<file path="config.mk">
export PLATFORM = asap7
export DESIGN_NAME = seg_scan_driver
export DESIGN_NICKNAME = d
export VERILOG_FILES = /design/src/rtl/seg_pkg.sv /design/src/rtl/seg_scan_timer.sv /design/src/rtl/seg_scan_driver.sv
export SDC_FILE = /design/constraint.sdc
export NUM_CORES = 1
export LEC_CHECK = 0
export BUFFER_PORTS_ARGS = -buffer_cell BUFx4_ASAP7_75t_R
export CORE_UTILIZATION = 35
export CORNER = WC
export CTS_CLUSTER_DIAMETER = 5
export DETAILED_ROUTE_END_ITERATION = 6
export PLACE_DENSITY_LB_ADDON = 0.12
export SLEW_MARGIN = 15
export SYNTH_ARGS = -nofsm -noshare
export SYNTH_HDL_FRONTEND = slang
export SYNTH_SLANG_ARGS = --single-unit
</file>
<file path="constraint.sdc">
# times in ps, capacitances in fF
create_clock -name clk -period 510 [get_ports clk]
set_input_delay 51 -clock clk [delete_from_list [all_inputs] [get_ports clk]]
set_output_delay 51 -clock clk [all_outputs]
set_load 0.5 [all_outputs]
</file>
<file path="src/rtl/seg_pkg.sv">
// Shared glyph codes, 7-segment decoder and rate helpers for the scanned display drivers.
package seg_pkg;

    localparam int G_0     = 0;
    localparam int G_1     = 1;
    localparam int G_2     = 2;
    localparam int G_3     = 3;
    localparam int G_4     = 4;
    localparam int G_5     = 5;
    localparam int G_6     = 6;
    localparam int G_7     = 7;
    localparam int G_8     = 8;
    localparam int G_9     = 9;
    localparam int G_A     = 10;
    localparam int G_B     = 11;
    localparam int G_C     = 12;
    localparam int G_D     = 13;
    localparam int G_E     = 14;
    localparam int G_F     = 15;
    localparam int G_H     = 16;
    localparam int G_L     = 17;
    localparam int G_O     = 18;
    localparam int G_R     = 19;
    localparam int G_T     = 20;
    localparam int G_U_LO  = 21;
    localparam int G_N_LO  = 22;
    localparam int G_N     = 23;
    localparam int G_U     = 24;
    localparam int G_BLANK = 31;

    function automatic int rate_ticks(input int clk_hz, input int rate_hz);
        return clk_hz / rate_hz;
    endfunction

    function automatic int cnt_width(input int n);
        return (n > 1) ? $clog2(n) : 1;
    endfunction

    // Segment order {a,b,c,d,e,f,g}, segment a in the MSB; unknown codes are blank.
    function automatic logic [6:0] glyph(input int code);
        case (code)
            G_0:     glyph = 7'b1111110;
            G_1:     glyph = 7'b0110000;
            G_2:     glyph = 7'b1101101;
            G_3:     glyph = 7'b1111001;
            G_4:     glyph = 7'b0110011;
            G_5:     glyph = 7'b1011011;
            G_6:     glyph = 7'b1011111;
            G_7:     glyph = 7'b1110000;
            G_8:     glyph = 7'b1111111;
            G_9:     glyph = 7'b1111011;
            G_A:     glyph = 7'b1110111;
            G_B:     glyph = 7'b0011111;
            G_C:     glyph = 7'b1001110;
            G_D:     glyph = 7'b0111101;
            G_E:     glyph = 7'b1001111;
            G_F:     glyph = 7'b1000111;
            G_H:     glyph = 7'b0110111;
            G_L:     glyph = 7'b0001110;
            G_O:     glyph = 7'b0011101;
            G_R:     glyph = 7'b0000101;
            G_T:     glyph = 7'b0001111;
            G_U_LO:  glyph = 7'b0011100;
            G_N_LO:  glyph = 7'b0010101;
            G_N:     glyph = 7'b1110110;
            G_U:     glyph = 7'b0111110;
            G_BLANK: glyph = 7'b0000000;
            default: glyph = 7'b0000000;
        endcase
    endfunction

endpackage

</file>
<file path="src/rtl/seg_scan_timer.sv">
// Slot counter, digit index and frame-boundary strobe for time-multiplexed displays.
module seg_scan_timer
    import seg_pkg::*;
#(
    parameter int DIGITS = 8,
    parameter int TICKS  = 100_000,
    parameter int SLOT_W = cnt_width(TICKS),
    parameter int IDX_W  = cnt_width(DIGITS)
) (
    input  logic              clk,
    input  logic              rst_n,
    output logic [SLOT_W-1:0] slot,
    output logic [IDX_W-1:0]  idx,
    output logic              frame_done
);

    logic slot_wrap;
    logic idx_last;

    assign slot_wrap  = (slot == SLOT_W'(TICKS - 1));
    assign idx_last   = (idx == IDX_W'(DIGITS - 1));
    // High for the whole last cycle of the last digit's slot: that cycle is the frame boundary.
    assign frame_done = slot_wrap && idx_last;

    always_ff @(posedge clk or negedge rst_n) begin
        if (!rst_n) begin
            slot <= '0;
            idx  <= '0;
        end else if (slot_wrap) begin
            slot <= '0;
            idx  <= idx_last ? '0 : idx + 1'b1;
        end else begin
            slot <= slot + 1'b1;
        end
    end

endmodule

</file>
<file path="src/rtl/seg_scan_driver.sv">
// Multiplexed 7-segment driver: shared glyph decode, blink and guard masking,
// and a double-buffered frame that only swaps at the frame boundary.
module seg_scan_driver
    import seg_pkg::*;
#(
    parameter int DIGITS   = 8,
    parameter int CODE_W   = 5,
    parameter int CLK_HZ   = 100_000_000,
    parameter int SCAN_HZ  = 1000,
    parameter int BLINK_HZ = 2,
    parameter int GUARD    = 4
) (
    input  logic                     clk,
    input  logic                     rst_n,
    input  logic [DIGITS*CODE_W-1:0] codes,
    input  logic [DIGITS-1:0]        en_mask,
    input  logic [DIGITS-1:0]        dp_mask,
    input  logic [DIGITS-1:0]        blink_mask,
    input  logic                     load,
    output logic                     pending,
    output logic                     frame_done,
    output logic [7:0]               seg_out,
    output logic [DIGITS-1:0]        dig_sel
);

    localparam int TICKS       = rate_ticks(CLK_HZ, SCAN_HZ);
    localparam int BLINK_TICKS = rate_ticks(CLK_HZ, 2 * BLINK_HZ);
    localparam int SLOT_W      = cnt_width(TICKS);
    localparam int IDX_W       = cnt_width(DIGITS);
    localparam int BLINK_W     = cnt_width(BLINK_TICKS);

    logic [SLOT_W-1:0] slot;
    logic [IDX_W-1:0]  idx;

    seg_scan_timer #(
        .DIGITS (DIGITS),
        .TICKS  (TICKS),
        .SLOT_W (SLOT_W),
        .IDX_W  (IDX_W)
    ) u_timer (
        .clk        (clk),
        .rst_n      (rst_n),
        .slot       (slot),
        .idx        (idx),
        .frame_done (frame_done)
    );

    logic [DIGITS*CODE_W-1:0] sh_codes, act_codes;
    logic [DIGITS-1:0]        sh_en, sh_dp, sh_blink;
    logic [DIGITS-1:0]        act_en, act_dp, act_blink;

    // load is a one-cycle strobe with no back-pressure: every strobe is accepted
    // into the shadow, and a strobe on the boundary cycle bypasses it entirely.
    always_ff @(posedge clk or negedge rst_n) begin
        if (!rst_n) begin
            sh_codes  <= '0;
            sh_en     <= '0;
            sh_dp     <= '0;
            sh_blink  <= '0;
            act_codes <= '0;
            act_en    <= '0;
            act_dp    <= '0;
            act_blink <= '0;
            pending   <= 1'b0;
        end else begin
            if (load) begin
                sh_codes <= codes;
                sh_en    <= en_mask;
                sh_dp    <= dp_mask;
                sh_blink <= blink_mask;
            end
            if (frame_done) begin
                pending <= 1'b0;
                if (load) begin
                    act_codes <= codes;
                    act_en    <= en_mask;
                    act_dp    <= dp_mask;
                    act_blink <= blink_mask;
                end else if (pending) begin
                    act_codes <= sh_codes;
                    act_en    <= sh_en;
                    act_dp    <= sh_dp;
                    act_blink <= sh_blink;
                end
            end else if (load) begin
                pending <= 1'b1;
            end
        end
    end

    logic [BLINK_W-1:0] blink_cnt;
    logic               blink_phase;

    // Free-running blink timebase, deliberately unrelated to the scan position.
    always_ff @(posedge clk or negedge rst_n) begin
        if (!rst_n) begin
            blink_cnt   <= '0;
            blink_phase <= 1'b0;
        end else if (blink_cnt == BLINK_W'(BLINK_TICKS - 1)) begin
            blink_cnt   <= '0;
            blink_phase <= ~blink_phase;
        end else begin
            blink_cnt <= blink_cnt + 1'b1;
        end
    end

    logic [CODE_W-1:0] cur_code;
    logic              lit;
    logic [7:0]        seg_d;
    logic [DIGITS-1:0] sel_d;

    always_comb begin
        cur_code = act_codes[idx*CODE_W +: CODE_W];
        lit      = act_en[idx] && !(act_blink[idx] && blink_phase) && (slot >= SLOT_W'(GUARD));
        seg_d    = '0;
        sel_d    = '0;
        if (lit) begin
            seg_d = {glyph(int'(cur_code)), act_dp[idx]};
            sel_d = DIGITS'(1) << idx;
        end
    end

    always_ff @(posedge clk or negedge rst_n) begin
        if (!rst_n) begin
            seg_out <= '0;
            dig_sel <= '0;
        end else begin
            seg_out <= seg_d;
            dig_sel <= sel_d;
        end
    end

endmodule
</file>
## Yosys cells after proc, flatten, opt, wreduce, memory -nomap -nowiden

Memory sizes are Yosys's and may differ from the RTL's.
Index checks and enable logic that the tools add are counted.

- Memories kept: 1
- Bits in read-only memories: 224
- Input port bits: 67
- Flip-flop bits (word level): 191
- Word-level logic and storage cells: 57

Memory list:

| memory | words | bits a word | rd ports | clocked after memory_dff | wr ports | line | text |
|---|---|---|---|---|---|---|---|
| (no name shown) | 32 | 7 | 1 | 0 | 0 | seg_pkg.sv:41 | `case (code)` |

- Shifts and indexed selects: 2
- Bitwise operators: 1
- $add $sub $neg: 3
- Multiply operators: 1
- Reduce and logical (&&, ||, !) cells: 8
- Order comparisons: 2
- Equal/unequal tests: 3
- Mux-type cells: 21

Operators by type and width:

| operator | count |
|---|---|
| $mux 40 | 2 |
| $mux 8 | 8 |
| $shiftx 40x7->5 | 1 |
| $add 25x1->25 const B | 1 |
| $eq 25x25->1 const B | 1 |
| $mux 25 | 1 |
| $add 17x1->17 const B | 1 |
| $eq 17x17->1 const B | 1 |
| $ge 17x3->1 const B | 1 |
| $mux 17 | 1 |
| $bmux 1 s3 | 3 |
| $shl 1x3->8 const A | 1 |
| $mul 3x3->6 const B | 1 |
| $mux 1 | 5 |
| $logic_and 1x1->1 | 4 |
| $lt 3x4->1 const B | 1 |
| $reduce_bool 2->1 | 2 |
| $add 3x1->3 const B | 1 |
| $eq 3x3->1 const B | 1 |
| $mux 3 | 1 |
| $reduce_and 2->1 | 1 |
| $logic_not 1->1 | 1 |
| $not 1->1 | 1 |

## Depth between registers and ports, before layout

Gate-level depths: netlist (run 1).

- Depth after elaboration: 7
- Gate-level depth with buffers: 10

## Cells and area by module

A second synthesis (run 1) with hierarchy kept.

- Cells, all modules: 845
- Area, all modules: 132.722 µm²

Modules (own cells, without submodules):

| module | cells an instance | area an instance (µm²) | instances | sequential area each (µm²) |
|---|---|---|---|---|
| seg_scan_driver | 741 | 117.209 | 1 | 64.823 |
| seg_scan_timer | 104 | 15.513 | 1 | 7.582 |

## Worst setup path after synthesis (run 1)

OpenSTA, ideal clock, no wires.

- Path kind: flip-flop to flip-flop
- Start point: reg blink_cnt[0]
- End point: reg blink_cnt[22]
- Stages on the path, launching flop included: 8
- Buffers on the path: 0
- Data arrival time: 537.6 ps
- Setup slack: -62.6 ps
- Cell sequence: DFFASRHQNx1 OR5x2 OR4x2 OR3x2 OR2x4 OR3x1 NAND2x1 AND3x2

- Longest elaborated chain between the ends: 2
- Elaborated cells on any way between the ends: 3
- Classes of those cells: add/sub: 1; eq/ne: 1; mux: 1

RTL lines:

| element | line | text |
|---|---|---|
| start: declaration | seg_scan_driver.sv:91 | `logic [BLINK_W-1:0] blink_cnt;` |
| start signal: assignment | seg_scan_driver.sv:103 | `blink_cnt <= blink_cnt + 1'b1;` |
| $add 25x1->25 / $eq 25x25->1 (equally long branches) | seg_scan_driver.sv:103, seg_scan_driver.sv:99 |  |
| $mux 25 (*) | seg_scan_driver.sv:99 | `end else if (blink_cnt == BLINK_W'(BLINK_TICKS - 1)) begin` |

Every way passes the cells marked *; elsewhere a longest branch is shown, timed or not.
A chain may end at the register's enable or synchronous reset.

## Final worst setup path (run 1)

- Start point: reg u_timer.slot[3]
- End point: reg u_timer.slot[15]

- Longest elaborated chain between the ends: 2
- Elaborated cells on any way between the ends: 3
- Classes of those cells: add/sub: 1; eq/ne: 1; mux: 1

RTL lines:

| element | line | text |
|---|---|---|
| start: declaration | seg_scan_timer.sv:12 | `output logic [SLOT_W-1:0] slot,` |
| start signal: assignment | seg_scan_timer.sv:33 | `slot <= slot + 1'b1;` |
| $add 17x1->17 / $eq 17x17->1 (equally long branches) | seg_scan_timer.sv:33, seg_scan_timer.sv:20 |  |
| $mux 17 (*) | seg_scan_timer.sv:29 | `end else if (slot_wrap) begin` |

Marked as above.

==> results of run 1 <==
-- critical path, delay by kind of cell (launching register included) --
kind,cells,cell delay (ps)
xor+xnor,1,50
buf+inv,3,89
flops,1,96
simple gates,6,295
-- stage by stage --
| step | cells | hold WS [ps] | instance area [µm²] | util | TNS [ps] |
|---|---|---|---|---|---|
| 6_report | 1500 | 5.07 | 182 | 0.491 | -777 |
| 5_1_grt | 1500 | 0.180 | 182 | 0.491 | -1532 |
| 4_1_cts | 1481 | 3.48 | 178 | 0.480 | -207 |
| 3_5_place_dp | 1286 | 80.0 | 159 | 0.429 | -86.3 |
| 3_3_place_gp | 1286 | 80.5 | 159 | 0.429 | -42.2 |
| 2_1_floorplan | 1008 | 22.8 | 143 | - | -2805 |
-- power groups by stage --
stage	clock, mW	sequential [mW]	combinational (mW)
final	0.255	0.294	0.113
after global routing	0.271	0.295	0.120
after CTS	0.262	0.294	0.112
after detailed placement	0	0.299	0.0947
after global placement	0	0.300	0.0943
after floorplan	0	0.298	0.0644
-- flip-flops by register name (all words and copies together), names as in the netlist --
signal,cells
blink_phase,1
sh_codes,40
sh_dp,8
blink_cnt,25
act_codes,40
dig_sel,8
act_en,8
sh_en,8
u_timer.slot,17
act_blink,8
pending,1
seg_out,8
u_timer.idx,3
sh_blink,8
act_dp,8
-- cells in the mapped netlist, types with 2 or more instances --
master	instances	area [µm²]
AOI22x1	4	0.583
AND3x1	26	2.27
AO33x2	2	0.292
OR3x1	23	2.01
NAND2x1	96	8.40
DFFASRHQNx1	191	72.4
AND2x2	42	3.67
XNOR2x2	5	0.802
XOR2x2	19	3.05
AO211x2	3	0.700
NOR2x1	73	6.39
BUFx2	36	2.62
AND4x1	14	1.43
AOI211x1	4	0.700
OAI21x1	11	1.28
AO21x1	94	8.22
OA211x2	14	1.63
INVx1	37	1.62
AO221x1	3	0.437
OR2x2	11	0.962
OR4x1	11	1.12
OR2x4	3	0.350
BUFx6f	5	0.729
OR4x2	3	0.350
OA21x2	71	7.25
BUFx3	4	0.350
-- final timing paths --
check | startpoint | endpoint
max | u_timer.slot[3] | u_timer.slot[15]
min in group clk | load | pending
min reg2reg | act_codes[36] | act_codes[36]
min | rst_n | sh_blink[6]
max reg2reg | u_timer.slot[3] | u_timer.slot[15]
max in group asynchronous | rst_n | act_codes[2]
-- per-layer routing --
layer | track usage | routed length, µm | up-vias
M5 | 0.0186 | 63 | 0
M6 | 0 | 0 | 0
M2 | 0.180 | 1220 | 5260
M1 | - | - | 3612
M4 | 0.0182 | 156 | 56
M3 | 0.143 | 1330 | 382
M7 | 0 | 0 | -
-- cell families after synthesis --
group                      count (synthesis)  synth area share
and+or+nand+nor                          308             0.211
AOI/OAI and AO/OA                        209             0.164
DFF                                      191             0.552
buffers and inverters                     83            0.0414
xor gates and xnor gates                  25            0.0307
adders and majority gates                  1           0.00100
other                                      1          0.000333
-- timing repair --
item | in CTS | in global routing
cloned | 7 | 8
endpoints found under the hold margin | 172 | 0
endpoints found under the setup margin | 70 | 71
hold buffers | 146 | 0
pin swaps | 18 | 20
setup buffers | 10 | 12
-- layout make-up --
| type | instances | area (µm²) |
|---|---|---|
| fillers | 1980 | 189 |
| flip-flops and latches | 191 | 72.4 |
| multi-input cells | 544 | 56.9 |
| repair buffers | 363 | 33.1 |
| tie cells | 191 | 8.35 |
| well taps | 142 | 4.14 |
| clock buffers | 21 | 3.76 |
| inverters | 37 | 1.69 |
| clock inverters | 11 | 1.41 |
==> results.sh, run 1 <==
export IMPL_design_core_area_um2=371
export IMPL_path_max_fanout=4
export IMPL_synthArstFlopShare=1.00
export IMPL_start_util=0.354
export IMPL_drtIter0Drc=240
export IMPL_ys_warn_count=1
export IMPL_crit_chain="OR5x1 -> BUFx3 -> BUFx3 -> BUFx6f -> OR3x1 -> OR3x1 -> OR3x1 -> OR2x2 -> XOR2x2 -> AND2x2"
export IMPL_rrSetupSlack_ps=-53
export IMPL_power_density_mw_per_mm2=3640
export IMPL_worst_slack_ps=-52.6
export IMPL_grt_setup_unrepaired="true"
export IMPL_synth_avg_cell_area_um2=0.160
export IMPL_track_usage=0.0733
export IMPL_row_count=71
export IMPL_hold_viol=0
export IMPL_antenna_cells=0
export IMPL_ir_worst_vdd_v=0.00164
export IMPL_max_stage_delay_ps=96
export IMPL_clk_latency_ps=128
export IMPL_syn_inst=818
export IMPL_layout_common_cells="220 x BUFx2, 191 x DFFASRHQNx1, 191 x TIEHIx1"
export IMPL_drive_gt1_frac=0.464
export IMPL_violations="negative setup slack"
export IMPL_die_area_um2=456
export IMPL_pwr_share_clk=0.385
export IMPL_final_setup_viol_count=67
export IMPL_cts_tree="done"
export IMPL_crit_top_cell="OR3x1"
export IMPL_area_delta_synth_final_pct=38.6
export IMPL_swShare=0.287
export IMPL_crit_slowest_cell="DFFASRHQNx1"
export IMPL_leakage_nw=1980
export IMPL_dpl_worst_slack_ps=-17.6
export IMPL_vias_per_cell=6.21
export IMPL_p_total_uw=663
export IMPL_clock_skew_ps=8.90
export IMPL_syn_area_um2=131
export IMPL_reg2regPathDepth=10
export IMPL_overflow=0
export IMPL_layout_commonest_cell="BUFx2"
export IMPL_wl_per_cell_um=1.85
export IMPL_synthFlopType="DFFASRHQNx1"
export IMPL_seqPwrFrac=0.444
export IMPL_worst_pin_slew_ps=206
export IMPL_yosysSeqAreaShare=0.552
export IMPL_grt_pass1_wl_um=4310
export IMPL_netlist_cell_type_count=39
export IMPL_max_cap_viol_count=0
export IMPL_cp_arrival_ps=658
export IMPL_cp_start_kind="register"
export IMPL_max_freq_ghz=1.78
export IMPL_period_share=1.10
export IMPL_status="finished, violations left"
export IMPL_io_pins=85
export IMPL_clockBufferDepth=2
export IMPL_ys_ff_latch=191
export IMPL_clk_pin_slew_ps=27
export IMPL_h_tree_depth=4
export IMPL_p_comb_frac=0.171
export IMPL_timing_final_crit_period_ps=563
export IMPL_firstDrtPassIters=3
export IMPL_numCtsBuffers=17
export IMPL_drt_total_wl_um=2770
export IMPL_via_count=9310
export IMPL_numClockSinks=191
export IMPL_required_ps=605
export IMPL_p_int_uw=470
export IMPL_maxSlewViolCount=0
export IMPL_cts_root_buf="BUFx4"
export IMPL_dp_hpwl_um=1850
export IMPL_final_nets=1412
export IMPL_relSlewSlack=0.355
export IMPL_cp_end_kind="register"
export IMPL_globalplace_congestion=0.555
export IMPL_die_x_um=21.4
export IMPL_p_switching_uw=191
export IMPL_numPortBuffers=84
export IMPL_crit_type="register to register"
export IMPL_grt_max_degree=61
export IMPL_drc=0
export IMPL_hp_class="input pin to asynchronous set/reset pin"
export IMPL_die_height_um=21.4
export IMPL_grt_pass1_vias=8660
export IMPL_ant_nets=0
(Power assumes the default switching activity.)
==> run 2, diff against run 1 <==
--- a/config.mk
+++ b/config.mk
@@ -11,6 +11,8 @@
 export CTS_CLUSTER_DIAMETER = 5
 export DETAILED_ROUTE_END_ITERATION = 6
 export PLACE_DENSITY_LB_ADDON = 0.12
+export RECOVER_POWER = 50
+export SETUP_SLACK_MARGIN = 2.0
 export SLEW_MARGIN = 15
 export SYNTH_ARGS = -nofsm -noshare
 export SYNTH_HDL_FRONTEND = slang
==> run 2 against run 1 <==
Net effect:
- the run ends with max-slew violations, negative setup slack unresolved
- sequential power is essentially flat
- sequential share of layout area shrank 0.22 points
- non-clock buffer count grew 2
- clock-buffer cell count grew 3
- clock skew shrank 0.57 ps
- core utilization grew 0.28 points
- via count shrank 0.38%
- flip-flop and latch count is the same
- register-to-register slack lost 6 ps
- first-iteration DRC count shrank 21%
- setup slack lost 6.5 ps
- wire length shrank 1.5%
==> results.sh, run 2 (same netlist as run 1, synthesis figures left out) <==
export IMPL_layout_common_cells="229 x BUFx2, 191 x DFFASRHQNx1, 191 x TIEHIx1"
export IMPL_cp_num_buf_inv=3
export IMPL_max_cap_viol_count=0
export IMPL_grt_pass1_wl_um=4370
export IMPL_final_nets=1414
export IMPL_antenna_cells=0
export IMPL_globalplace_congestion=0.542
export IMPL_drc=0
export IMPL_required_ps=459
export IMPL_layout_commonest_cell="BUFx2"
export IMPL_wl_m2_um=1190
export IMPL_multi_input_area_um2=57.5
export IMPL_cts_root_buf="BUFx4"
export IMPL_cp_start_kind="register"
export IMPL_cp_arrival_ps=518
export IMPL_fillers=1967
export IMPL_die_area_um2=456
export IMPL_m3_length_um=1320
export IMPL_die_height_um=21.4
export IMPL_numPortBuffers=84
export IMPL_numClockSinks=191
export IMPL_holdCritStartpoint="load"
export IMPL_io_pins=85
export IMPL_clk_pin_slew_ps=25
export IMPL_top_regs="act_codes x40, sh_codes x40, blink_cnt x25"
export IMPL_startpoint="u_timer.slot[3]"
export IMPL_dp_hpwl_um=1830
export IMPL_h_tree_depth=4
export IMPL_area_delta_synth_final_pct=39.4
export IMPL_worst_pin_slew_ps=486
export IMPL_grt_setup_unrepaired="true"
export IMPL_cp_end_kind="primary output"
export IMPL_power_density_mw_per_mm2=3710
export IMPL_r2r_start="u_timer.slot[3]"
export IMPL_numCtsBuffers=17
export IMPL_clockBufferDepth=2
export IMPL_status="finished, violations left"
export IMPL_path_max_fanout=2
export IMPL_crit_type="register to primary output"
export IMPL_overflow=0
export IMPL_worst_slack_ps=-59.1
export IMPL_holdWs_ps=9.67
export IMPL_final_setup_viol_count=71
export IMPL_cp_top_family="simple AND/OR/NAND/NOR gates"
export IMPL_ant_nets=0
export IMPL_register_area_um2=72.4
export IMPL_max_freq_ghz=1.76
export IMPL_start_util=0.354
export IMPL_design_core_area_um2=371
export IMPL_drive_gt1_frac=0.472
export IMPL_ir_worst_vdd_v=0.00199
export IMPL_clock_skew_ps=8.33
export IMPL_vias_per_cell=6.18
export IMPL_die_x_um=21.4
export IMPL_via_count=9275
export IMPL_leakage_nw=2010
export IMPL_timing_final_crit_period_ps=569
export IMPL_wl_per_cell_um=1.82
export IMPL_max_stage_delay_ps=95
export IMPL_violations="max-slew violations, negative setup slack"
export IMPL_relSlewSlack=-0.518
export IMPL_crit_slowest_cell="DFFASRHQNx1"
export IMPL_fin_setup_tns_ps=-819
export IMPL_grt_max_degree=70
export IMPL_crit_chain="OR5x1 -> BUFx3 -> OR3x1 -> OR4x1 -> INVx1 -> BUFx4f"
export IMPL_hold_viol=0
export IMPL_route_m4_wl_um=164
export IMPL_row_count=71
export IMPL_drt_total_wl_um=2730
export IMPL_clk_latency_ps=129
export IMPL_cts_tree="done"
export IMPL_period_share=1.12
export IMPL_hp_class="input pin to register"
export IMPL_drtIter0Drc=189
export IMPL_firstDrtPassIters=3
export IMPL_track_usage=0.0741
export IMPL_maxSlewViolCount=70
export IMPL_grt_pass1_vias=8681
==> run 2: cell types whose count changed in the layout (fill, tap and decap cells not counted), moves of 2 or more <==
| cell | before | now |
|---|---|---|
| CKINVDCx5p33 | 2 | 0 |
| BUFx6f | 20 | 23 |
| INVx5 | 4 | 1 |
| BUFx8 | 3 | 5 |
| NAND2x2 | 53 | 63 |
| BUFx12f | 8 | 11 |
| NAND2x1 | 43 | 33 |
| BUFx2 | 220 | 229 |
| BUFx3 | 27 | 12 |
==> run 2: power by group <==
part / leakage [nW] / internal, mW / switching [mW]
combinational: 1460 / 0.0619 / 0.0486
clock: 101 / 0.147 / 0.124
sequential: 449 / 0.281 / 0.0136
==> run 2: stage by stage <==
step | power [mW] | cells | setup slack (ps) | instance area [µm²] | utilization
after global routing | 0.702 | 1501 | -74.5 | 183 | 0.493
final | 0.678 | 1501 | -59.1 | 183 | 0.493
after global placement | 0.393 | 1283 | -8.59 | 159 | 0.429
after detailed placement | 0.394 | 1283 | -13.9 | 159 | 0.429
after floorplan | 0.362 | 1008 | -45.8 | 143 | -
after CTS | 0.684 | 1483 | -67.8 | 179 | 0.484
==> run 2: final timing paths <==
| check | end | slack, ps | cells after the start |
|---|---|---|---|
| setup / recovery | frame_done | -59 | 6 |
| hold / removal | sh_dp[0] | 10 | 3 |
| setup reg to reg | u_timer.slot[15] | -59 | 10 |
| hold reg to reg | act_codes[36] | 103 | 2 |
| max in group asynchronous | u_timer.slot[1] | 270 | 4 |
| min in group asynchronous | act_codes[31] | 73 | 4 |
==> run 2: final cells by class <==
cell class	instances	area share
Clock buffer	24	0.0247
Clock inverter	7	0.00335
Inverter	37	0.00901
Multi-Input combinational cell	544	0.314
Sequential cell	191	0.396
Tap cell	142	0.0226
Tie cell	191	0.0457
Timing Repair Buffer	365	0.184
==> run 2: what timing repair did <==
action	in CTS	in global routing
cloned	6	6
hold endpoints to repair	189	0
endpoints found under the setup margin	71	79
pin swaps	18	13
hold buffers	143	0
setup buffers	20	16
==> run 2: worst reg2reg max path, stage by stage, from the launching register on <==
cell	delay, ps
DFFASRHQNx1	95
OR5x1	89
BUFx3	38
BUFx2	30
BUFx6f	25
OR3x1	45
OR3x1	48
OR3x1	48
OR2x2	43
XOR2x2	49
AND2x2	27
==> run 2: layer usage <==
layer	up-vias	part of all wire	track usage
M4	59	0.060	0.0198
M1	3614	-	-
M6	0	0	0
M3	353	0.48	0.142
M7	-	0	0
M2	5249	0.43	0.184
M5	0	0.022	0.0182
==> run 3, diff against run 2 <==
--- a/config.mk
+++ b/config.mk
@@ -5,11 +5,12 @@
 export SDC_FILE = /design/constraint.sdc
 export NUM_CORES = 1
 export LEC_CHECK = 0
-export BUFFER_PORTS_ARGS = -buffer_cell BUFx4_ASAP7_75t_R
+export BUFFER_PORTS_ARGS = -buffer_cell BUFx2_ASAP7_75t_R
 export CORE_UTILIZATION = 35
 export CORNER = WC
 export CTS_CLUSTER_DIAMETER = 5
 export DETAILED_ROUTE_END_ITERATION = 6
+export GPL_TIMING_DRIVEN = 0
 export PLACE_DENSITY_LB_ADDON = 0.12
 export RECOVER_POWER = 50
 export SETUP_SLACK_MARGIN = 2.0
==> constraint.sdc (replaced) <==
# times in ps, capacitances in fF
create_clock -name clk -period 458 [get_ports clk]
set_input_delay 45.8 -clock clk [delete_from_list [all_inputs] [get_ports clk]]
set_output_delay 45.8 -clock clk [all_outputs]
set_load 0.5 [all_outputs]
==> run 3 against run 2 <==
Net effect:
- the flow still finishes with violations (max-slew violations, negative setup slack)
- core utilization shrank 0.21 points
- combinational power increased by 13%
- clock-buffer cell count decreased by 5
- design area down 0.42%
- sequential share of layout area grew 0.17 points
- highest routed layer unchanged
==> results.sh, run 3 (same netlist as run 1, synthesis figures left out) <==
export IMPL_final_nets=1446
export IMPL_power_density_mw_per_mm2=4130
export IMPL_wl_per_cell_um=1.94
export IMPL_final_setup_viol_count=97
export IMPL_layout_commonest_cell="BUFx2"
export IMPL_grtUsagem2=0.195
export IMPL_overflow=0
export IMPL_die_area_um2=456
export IMPL_numPortBuffers=84
export IMPL_clock_skew_ps=9.82
export IMPL_io_pins=85
export IMPL_row_count=71
export IMPL_max_freq_ghz=1.81
export IMPL_leakage_nw=1940
export IMPL_worst_slack_ps=-94.0
export IMPL_clockBufferDepth=2
export IMPL_drive_gt1_frac=0.472
export IMPL_numCtsBuffers=17
export IMPL_clk_pin_slew_ps=26
export IMPL_relSlewSlack=-0.184
export IMPL_drt_total_wl_um=2980
export IMPL_max_cap_viol_count=0
export IMPL_h_tree_depth=4
export IMPL_vias_per_cell=6.22
export IMPL_timing_final_crit_period_ps=552
export IMPL_grt_pass1_wl_um=4680
export IMPL_cts_tree="done"
export IMPL_globalplace_congestion=0.536
export IMPL_cts_root_buf="BUFx4"
export IMPL_start_util=0.354
export IMPL_worst_pin_slew_ps=379
export IMPL_grt_busiest_layer="M2"
export IMPL_drtIter0Drc=237
export IMPL_die_height_um=21.4
export IMPL_via_count=9548
export IMPL_cp_end_kind="register"
export IMPL_drc=0
export IMPL_crit_type="register to register"
export IMPL_period_share=1.21
export IMPL_die_x_um=21.4
export IMPL_hp_class="input pin to register"
export IMPL_path_max_fanout=10
export IMPL_numClockSinks=191
export IMPL_m3_length_um=1470
export IMPL_grt_use_m3=0.160
export IMPL_clk_latency_ps=130
export IMPL_fillers=2031
export IMPL_area_delta_synth_final_pct=38.8
export IMPL_required_ps=553
export IMPL_postPlaceCellArea_um2=155
export IMPL_ant_nets=0
export IMPL_layout_common_cells="339 x BUFx2, 191 x DFFASRHQNx1, 191 x TIEHIx1"
export IMPL_ir_worst_vdd_v=0.00224
export IMPL_dp_hpwl_um=2020
export IMPL_hold_viol=0
export IMPL_design_core_area_um2=371
export IMPL_track_usage=0.0803
export IMPL_cp_arrival_ps=647
export IMPL_dpl_worst_slack_ps=-146
export IMPL_violations="max-slew violations, negative setup slack"
export IMPL_fin_area_um2=182
export IMPL_wl_m2_um=1280
export IMPL_gr_usage_m4=0.0207
export IMPL_firstDrtPassIters=3
export IMPL_top_regs="act_codes x40, sh_codes x40, blink_cnt x25"
export IMPL_maxSlewViolCount=152
export IMPL_antenna_cells=0
export IMPL_status="finished, violations left"
export IMPL_route_m4_wl_um=159
export IMPL_grt_max_degree=57
export IMPL_cp_start_kind="register"
export IMPL_grt_pass1_vias=9000
export IMPL_grt_setup_unrepaired="true"
[run 3: cell count changes in the layout (fill, tap and decap cells not counted), moves of 3 or more]
cell	change
BUFx3	+11
BUFx2	+110
BUFx5	-3
AND2x4	+4
NAND2x1	+22
CKINVDCx5p33	+3
BUFx8	-4
NAND2x2	-22
AND2x2	-4
INVx3	+4
BUFx4	-82
[run 3: what timing repair did]
action | in CTS | in global routing
pin swaps | 40 | 24
hold endpoints to repair | 186 | 22
setup endpoints to repair | 97 | 102
setup buffers | 54 | 23
cloned | 4 | 1
hold buffers | 166 | 22
[run 3: path summary, 6_finish.rpt]
kind,end,cells past startpoint,slack [ps],startpoint
max in group asynchronous,u_timer.slot[14],5,258,rst_n
setup reg to reg,act_codes[1],9,-94,u_timer.slot[0]
hold / removal,sh_codes[4],4,7,codes[4]
setup / recovery,act_codes[1],9,-94,u_timer.slot[0]
min in group asynchronous,act_codes[12],5,77,rst_n
hold reg to reg,act_codes[34],2,102,act_codes[34]
[run 3: final cells by class]
cell class / instances / area (µm²) / share of cell area
timing repair buffer: 354 / 27.2 / 0.149
clock inverter: 13 / 2.07 / 0.0114
clock buffer: 19 / 3.75 / 0.0206
tie: 191 / 8.35 / 0.0459
buffer: 44 / 5.85 / 0.0321
sequential: 191 / 72.4 / 0.398
multi-input combinational: 543 / 56.6 / 0.311
tap: 142 / 4.14 / 0.0227
inverter: 37 / 1.75 / 0.00961
[run 3: metal layers]
metal | vias up | part of all wire
M3 | 344 | 0.49
M1 | 3677 | -
M7 | - | 0
M5 | 0 | 0.022
M6 | 0 | 0
M4 | 58 | 0.053
M2 | 5469 | 0.43
[run 3: critical path, cell delays in order (launching register included)]
cell and delay (ps):
DFFASRHQNx1 97, OR5x1 93, OR4x1 65, BUFx6f 33, OR3x1 44, AO21x2 47, BUFx3 42, BUFx12f 36
NAND2x1 19, OA21x2 35
[run 3: power breakdown]
part | leakage (nW) | internal [mW] | switching (mW) | total [mW]
logic | 1400 | 0.0682 | 0.0572 | 0.127
clock network | 97.1 | 0.146 | 0.153 | 0.299
registers | 449 | 0.313 | 0.0139 | 0.327
total | 1940 | 0.527 | 0.224 | 0.753
[run 3: stage by stage]
stage / hold WS (ps) / instances / util / setup TNS [ps] / total power, mW
floorplan: 17.6 / 1008 / - / -7201 / 0.403
global route: 0.178 / 1534 / 0.491 / -8228 / 0.779
detailed placement: 65.8 / 1237 / 0.417 / -10509 / 0.434
finish: 7.36 / 1534 / 0.491 / -6970 / 0.753
CTS: 0.0743 / 1491 / 0.484 / -7028 / 0.758
global placement: 87.2 / 1234 / 0.413 / -49164 / 0.433
